==> src/rtl/rf_pkg.sv <==
// Shared constants and helpers for the multi-port register file.
package rf_pkg;

    localparam int XLEN_DEF  = 32;
    localparam int NREGS_DEF = 32;
    localparam int REG_ZERO  = 0;

    function automatic int rf_aw(input int n);
        return (n > 1) ? $clog2(n) : 1;
    endfunction

endpackage

==> src/rtl/rf_scoreboard.sv <==
// Busy-bit scoreboard: one flop per architectural register, flush > set > write-clear.
module rf_scoreboard
    import rf_pkg::*;
#(
    parameter int NREGS = NREGS_DEF,
    parameter int AW    = rf_aw(NREGS_DEF)
) (
    input  logic             clk,
    input  logic             rst,
    input  logic [NREGS-1:0] clr_vec,
    input  logic             sb_set,
    input  logic [AW-1:0]    sb_addr,
    input  logic             flush,
    output logic [NREGS-1:0] busy
);

    logic [NREGS-1:0] busy_q;
    logic [NREGS-1:0] busy_d;

    always_comb begin
        busy_d = busy_q & ~clr_vec;
        // A newly issued producer supersedes the one retiring this cycle.
        if (sb_set) begin
            busy_d[sb_addr] = 1'b1;
        end
        if (flush) begin
            busy_d = '0;
        end
        busy_d[REG_ZERO] = 1'b0;
    end

    always_ff @(posedge clk or posedge rst) begin
        if (rst) begin
            busy_q <= '0;
        end else begin
            busy_q <= busy_d;
        end
    end

    assign busy = busy_q;

endmodule

==> src/rtl/regfile_mp.sv <==
// Multi-port integer register file with busy scoreboard and optional write-to-read bypass.
module regfile_mp
    import rf_pkg::*;
#(
    parameter int XLEN   = XLEN_DEF,
    parameter int NREGS  = NREGS_DEF,
    parameter int NRD    = 2,
    parameter int NWR    = 1,
    parameter int BYPASS = 1,
    localparam int AW    = rf_aw(NREGS)
) (
    input  logic                clk,
    input  logic                rst,
    input  logic [NRD*AW-1:0]   rd_addr,
    output logic [NRD*XLEN-1:0] rd_data,
    output logic [NRD-1:0]      rd_busy,
    input  logic [NWR-1:0]      wr_en,
    input  logic [NWR*AW-1:0]   wr_addr,
    input  logic [NWR*XLEN-1:0] wr_data,
    input  logic                sb_set,
    input  logic [AW-1:0]       sb_addr,
    input  logic                flush,
    input  logic [AW-1:0]       dbg_addr,
    output logic [XLEN-1:0]     dbg_data
);

    localparam logic [AW-1:0] ZERO_A = AW'(REG_ZERO);

    logic [XLEN-1:0]  regs_q [NREGS];
    logic [XLEN-1:0]  regs_d [NREGS];
    logic [NREGS-1:0] clr_vec;
    logic [NREGS-1:0] busy;
    logic [NWR-1:0]   wr_live;
    logic [AW-1:0]    wa [NWR];
    logic [XLEN-1:0]  wd [NWR];

    for (genvar w = 0; w < NWR; w++) begin : g_wr
        assign wa[w]      = wr_addr[w*AW +: AW];
        assign wd[w]      = wr_data[w*XLEN +: XLEN];
        assign wr_live[w] = wr_en[w] && (wa[w] != ZERO_A);
    end

    // Ascending port order lets the highest-index writer win a shared address.
    always_comb begin
        regs_d  = regs_q;
        clr_vec = '0;
        for (int w = 0; w < NWR; w++) begin
            if (wr_live[w]) begin
                regs_d[wa[w]]  = wd[w];
                clr_vec[wa[w]] = 1'b1;
            end
        end
        regs_d[REG_ZERO] = '0;
    end

    always_ff @(posedge clk or posedge rst) begin
        if (rst) begin
            regs_q <= '{default: '0};
        end else begin
            regs_q <= regs_d;
        end
    end

    rf_scoreboard #(
        .NREGS (NREGS),
        .AW    (AW)
    ) u_sb (
        .clk     (clk),
        .rst     (rst),
        .clr_vec (clr_vec),
        .sb_set  (sb_set),
        .sb_addr (sb_addr),
        .flush   (flush),
        .busy    (busy)
    );

    for (genvar i = 0; i < NRD; i++) begin : g_rd
        logic [AW-1:0]   ra;
        logic            hit;
        logic [XLEN-1:0] hit_data;
        logic            byp;

        assign ra = rd_addr[i*AW +: AW];

        always_comb begin
            hit      = 1'b0;
            hit_data = '0;
            for (int w = 0; w < NWR; w++) begin
                if (wr_live[w] && (wa[w] == ra)) begin
                    hit      = 1'b1;
                    hit_data = wd[w];
                end
            end
        end

        // A write in flight during reset is discarded, so it must not be forwarded either.
        assign byp = (BYPASS != 0) && hit && !rst;

        assign rd_data[i*XLEN +: XLEN] = (ra == ZERO_A) ? '0 :
                                         byp            ? hit_data : regs_q[ra];
        assign rd_busy[i] = busy[ra] && !(byp && !(sb_set && (sb_addr == ra)));
    end

    assign dbg_data = regs_q[dbg_addr];

endmodule

==> config.mk <==
export PLATFORM = asap7
export DESIGN_NAME = regfile_mp
export DESIGN_NICKNAME = d
export VERILOG_FILES = /design/src/rtl/rf_pkg.sv /design/src/rtl/rf_scoreboard.sv /design/src/rtl/regfile_mp.sv
export SDC_FILE = /design/constraint.sdc
export NUM_CORES = 2
export LEC_CHECK = 0
export ABC_CLOCK_PERIOD_IN_PS = 5120
export BUFFER_PORTS_ARGS = -buffer_cell BUFx2_ASAP7_75t_R
export CAP_MARGIN = 10
export CORE_AREA = 1 1 63.5 63.7
export CORNER = BC
export CTS_BUF_LIST = BUFx4_ASAP7_75t_R
export DETAILED_ROUTE_END_ITERATION = 8
export DIE_AREA = 0 0 64.5 64.7
export PLACE_DENSITY = 0.48
export SLEW_MARGIN = 20
export SYNTH_ARGS = -nofsm -noshare
export SYNTH_HDL_FRONTEND = slang
export SYNTH_SLANG_ARGS = --single-unit
==> constraint.sdc <==
# times in ps, capacitances in fF
create_clock -name clk -period 5120 [get_ports clk]
set_input_delay 1024 -clock clk [delete_from_list [all_inputs] [get_ports clk]]
set_output_delay 1024 -clock clk [all_outputs]
set_load 5 [all_outputs]
; After elaboration in Yosys (flattened, before gate mapping)
; Cells that the tools add are included.
[totals]
register_bits = 1023
input_bits = 62
word_cells = 107
[classes]
n_lt_le_gt_ge = 11
n_eq_ne = 4
mux = 31
bitwise = 7
n_reduce_logical = 22
[ops]
columns = cell, count
row1 = bitwise mux 1024 bit, 1
row2 = 2-to-1 mux 32 bit, 16
row3 = binary-select mux 32 bit (select 5 bit), 3
row4 = demux 32 bit (select 5 bit), 1
row5 = bitwise AND 32 bit, 1
row6 = inverter 32 bit, 1
row7 = OR 32 bit, 1
row8 = >= comparator 6 bit (second input constant), 4
row9 = less-than comparator 5 x 6 -> 1 bit (second input constant), 4
row10 = inverter 5 -> 6 bit, 4
row11 = == test 5 bit, 4
row12 = logical AND 1 bit, 14
row13 = binary-select mux 1 bit (select 5 bit), 2
row14 = demux 1 bit (select 5 bit), 2
row15 = >= comparator 5 x 1 -> 1 bit (second input constant), 2
row16 = zero test 5 bit, 2
row17 = less-than comparator 6 x 1 -> 1 bit (second input constant), 1
row18 = 2-to-1 mux 1 bit, 6
row19 = zero test 1 bit, 5
row20 = nonzero test 5 bit, 1

; Longest topological paths before layout
[logic_depth]
depth_word = 10
depth_mapped = 10
ltp_nobuf = 6

; Hierarchy
; Synthesis repeated with hierarchy kept, for this count alone.
[unflattened]
cells_unflattened = 9173
area_unflattened_um2 = 1132.531
[modules_own_cells]
columns = mod, instances, cells_per_inst, area_each_um2, seq_area_each_um2
row1 = regfile_mp, 1, 9018, 1110.661, 376.047
row2 = rf_scoreboard, 1, 155, 21.870, 11.751

; Worst setup path after synthesis
; OpenSTA, ideal clock, no wires.
[synth_timing]
kind = input to output
start = input port rst
end = output port rd_data[32]
t_arrival_ps = 3573.7
required_time_ps = 4096.0
path_slack_ps = 522.3
path_stages = 6
n_path_buf = 1
path_cell_list = INVx1 > AND3x1 > AND4x1 > NAND3x1 > BUFx2 > AO32x1
[synth_between]
elab_chain_cells = 4
[synth_lines]
columns = item, line_no
row1 = "start, declared", regfile_mp.sv:13  ; input logic rst,
row2 = zero test 1 bit (no line), -
row3 = logical AND 1 bit, regfile_mp.sv:97  ; assign byp = (BYPASS != 0) && hit && !rst;
row4 = 2-to-1 mux 32 bit, regfile_mp.sv:100  ; byp ? hit_data : regs_q[ra];
row5 = 2-to-1 mux 32 bit, regfile_mp.sv:99  ; assign rd_data[i*XLEN +: XLEN] = (ra == ZERO_A) ? '0 :
row6 = "end, declared", regfile_mp.sv:15  ; output logic [NRD*XLEN-1:0] rd_data,
; Every way passes these cells.

; Final worst setup path
[layout_timing]
start = input port rd_addr[1]
end = output port rd_data[12]
[layout_between]
elab_chain_cells = 6
word_cells_on_any_way = 12
cone_classes = eq/ne (1) / mux (7) / bitwise (1) / reduce/logical (3)
[layout_lines]
columns = item, line_no
row1 = "start, declared", regfile_mp.sv:14  ; input logic [NRD*AW-1:0] rd_addr,
row2 = inverter 5 -> 6 bit (implied by the code) / == test 5 bit (equally long branches), "regfile_mp.sv:100, regfile_mp.sv:89"
row3 = binary-select mux 32 bit (select 5 bit) / logical AND 1 bit (equally long branches), "regfile_mp.sv:100, regfile_mp.sv:89"
row4 = 2-to-1 mux 32 bit (implied by the code) / 2-to-1 mux 1 bit (equally long branches), "regfile_mp.sv:100, regfile_mp.sv:89"
row5 = 2-to-1 mux 32 bit (implied by the code) / logical AND 1 bit (equally long branches), "regfile_mp.sv:100, regfile_mp.sv:97"
row6 = 2-to-1 mux 32 bit, regfile_mp.sv:100
row7 = 2-to-1 mux 32 bit *, regfile_mp.sv:99
; Mark *: on every way between the ends. The rest lies on a longest branch, timed or not. The select of a mux whose other input is x is not followed.

==> summary.md <==
| Metric | Value |
|---|---|
| Status | finished, violations left |
| Violated checks | slew limit |
| CP max stage cell | NOR2x2 |
| Crit path kind | in -> out |
| Clock transition at path regs | between 10 and 15 ps |
| Nets@finish | roughly 9.7k |
| Num Clock Sinks | slightly above 1k |
| WHS Endpoint | regs_q[901]$_DFFE_PP0P_ |
| Top cell by count, worst path | BUFx3 |
| CP max stage delay | around 79 ps |
| Routed WL per cell | 4.69 um |
| Starting Density | 0.290 |
| #FFs+latches synth | 1023 |
| Drt pass-1 iters | 6 |
| Routed wl M3 | between 20000 and 25000 um |
| Initial drt markers | 2935 |
| CP required | between 4000 and 5000 ps |
| Slew at the pin closest to its max-slew limit | approximately 330 ps |
| Top-count cell post-synth | NAND2x1 |
| Pre-CTS setup slack | around 2500 ps |
| Skew final | 0 ps |
| Post-CTS setup buffers | 0 |
| Hpwl dp | 26900 um |
| Hold crit path type | reg -> reg |
| Min Tclk post-route | about 2600 ps |
| Post-route DRC | 0 |
| M4 WL | 6590 um |
| H-tree levels | 4 |
| Worst r2r dst | regs_q[791]$_DFFE_PP0P_ |
| CTS Hold Bufs | 0 |
| CP endpoint kind | output port |
| DIE WIDTH | 64.5 um |
| Die H | 64.7 um |
| Cell Pwr Density | slightly above 900 nW/um2 |
| Clk root buf | BUFx4 |
| Count of placed standard cells including taps | between 10k and 15k |
| Hold Crit Start | regs_q[901]$_DFFE_PP0P_ |
| Max-slew headroom | -0.0198 |
| Share of cells above drive strength 1 | 0.353 |
| Antenna Violating Nets Remaining | 0 |
| VDD IR max | 0.000267 V |
| Max cap viols | 0 |
| Synth-to-layout area growth | 5.14% |
| Via count | between 100k and 150k |
| Final GP Congestion | between 0.5 and 0.6 |
| Post-route insts no fill | 10.5k |
| CTS tree | built |
| FP Rows | 231 |
| Crit path DAT | around 1600 ps |
| Sequential area share after synthesis | 0.344 |
| Global-route wire length before repair | between 60000 and 70000 um |
| Vias per cell | between 9 and 10 |
| Boundary Pins | 160 |
| Mapped Area | roughly 1100 um2 |
| Vias in the first global route | ~82k |
| Synthesis Warnings | 1 |
| Share of the synthesized area in the top cell type | 0.344 |
| Final Hold Fails | 0 |
| Peak Freq | 378 MHz |
| Async S/R FF share, synth | 1.00 |
| Mean post-synth cell area | ~0.12 um2 |
| Post-synth top flop | DFFASRHQNx1 |
| Ranking of synthesized cells by area | DFFASRHQNx1 (34%), NAND2x1 (13%), OA21x2 (12%) |
| Core area | just under 4000 um2 |
| Slew Limit Fails | 23 |
| CP cell instances | BUFx8, BUFx3, BUFx3, NOR2x2, BUFx3, OA211x2, OR4x1, AO21x1, AO32x1, BUFx2 |
| Worst R2R Setup Slack | between 5000 and 6000 ps |
| # setup viols final | 0 |
| CTS buffer count | about 200 |
| Pleak | approximately 640 nW |
| Leading area contributor after synthesis | DFFASRHQNx1 |
| FF-to-FF Start | regs_q[791]$_DFFE_PP0P_ |
| GRT overflow | 0 |
| Fin crit share | 0.517 |
| Startpoint Class | primary input |
| # port buffers | 159 |
| Largest net degree at the start of global routing | approximately 130 |
| Critical Path Fanout Max | 51 |
| Resized cells post-CTS | 0 |
| Commonest cells post-synth | NAND2x1 (1692), OA21x2 (1301), AO21x1 (1083), DFFASRHQNx1 (1023), OA211x2 (975) |
| Final Worst Setup Slack | 2475 ps |
| GRT Resource Usage Total | 0.134 |
| Total Wirelength | between 40000 and 50000 um |
| Diode count | 0 |
| RSZ-0062 raised after global routing | no |
| Clock buffer depth | 4 |
| Final TNS setup | 0 ps |
| Clock Latency Late Sink | 114 ps |
| R2r worst-path depth | 3 |
| Wire length on M2 | roughly 17000 um |
| Die area | 4170 um2 |
| Post-Syn Instances | 9090 |
| Count of distinct cell types in the synthesized netlist | 34 |
| Hold path depth | 2 |
-- worst max path at each step --
stage | start | to | cells past startpoint
floorplan | rst | rd_data[32] | 6
global placement | rd_addr[1] | rd_data[12] | 10
detailed placement | rd_addr[1] | rd_data[12] | 10
CTS | rd_addr[1] | rd_data[12] | 10
global route | rd_addr[1] | rd_data[12] | 10
finish | rd_addr[1] | rd_data[12] | 10
-- kinds of logic (layout without fill, tap and decap cells) --
| logic type | count (synthesis) | in the layout | synth area share |
|---|---|---|---|
| buffers and inverters | 1612 | 1276 | 0.0903 |
| AO/OA/AOI/OAI | 3768 | 3768 | 0.354 |
| AND/OR/NAND/NOR | 2672 | 2672 | 0.210 |
| flip-flops | 1023 | 1023 | 0.344 |
| XOR/XNOR | 14 | 14 | 0.00199 |
| other | 1 | 1023 | 0.0000388 |
-- area by class of cell --
cell class | count | area (um2)
multi-input combinational | 6454 | 640
clock inverter | 44 | 2.60
fill | 18200 | 2710
tie | 1023 | 44.7
clock buffer | 270 | 27.6
tap | 695 | 20.3
sequential | 1023 | 388
timing repair buffer | 340 | 35.6
inverter | 622 | 27.6
-- state kept, by name, summed over array words and instances, names as in the netlist --
name and count:
u_sb.busy 31, regs_q 992
-- metrics by stage --
stage          instance area [um2]  utilization  power (mW)  hold WS [ps]
2_1_floorplan                 1170            -       0.821          46.9
3_3_place_gp                  1150        0.295       0.848          48.0
3_5_place_dp                  1150        0.296       0.850          47.9
4_1_cts                       1180        0.303        1.10          48.5
5_1_grt                       1190        0.305        1.14          49.6
6_report                      1190        0.305        1.11          48.3
-- routing by layer --
layer,GRT usage,vias up,share of wire
M2,0.292,59700,0.34
M5,0.0338,48,0.040
M4,0.0489,1294,0.13
M3,0.278,9504,0.48
M1,-,32000,-
M6,0.00314,14,0.0029
M7,0.000999,-,0.00090
-- critical path: cells and delay by family --
kind / cells / cell delay [ps]
buffers and inverters: 5 / 217
and+or+nand+nor: 2 / 107
AOI/OAI and AO/OA: 3 / 119
-- where the power goes --
part / internal, mW / switching, mW / total (mW)
Clock: 0.127 / 0.126 / 0.253
Sequential: 0.357 / 0.0671 / 0.425
Combinational: 0.227 / 0.203 / 0.430
-- cell usage in the layout, fill, tap and decap left out, drive strengths merged --
cell type	synthesis	routed
DFFASRHQN	1023	1023
AO221	138	138
INV	622	666
AO33	64	64
OA211	975	975
AOI22	64	64
AND3	50	50
NOR2	172	172
AND4	3	3
OA21	1301	1301
NAND3	1	1
AO21	1083	1083
OR5	1	1
XNOR2	14	14
AND5	1	1
AND2	329	329
NAND2	1695	1695
BUF	990	610
AO222	1	1
AO32	88	88
OR4	133	133
OA22	3	3
OR2	53	53
AOI211	48	48
OR3	234	234
TIEHI	1	1023
AO22	3	3
(Power assumes the default switching activity.)
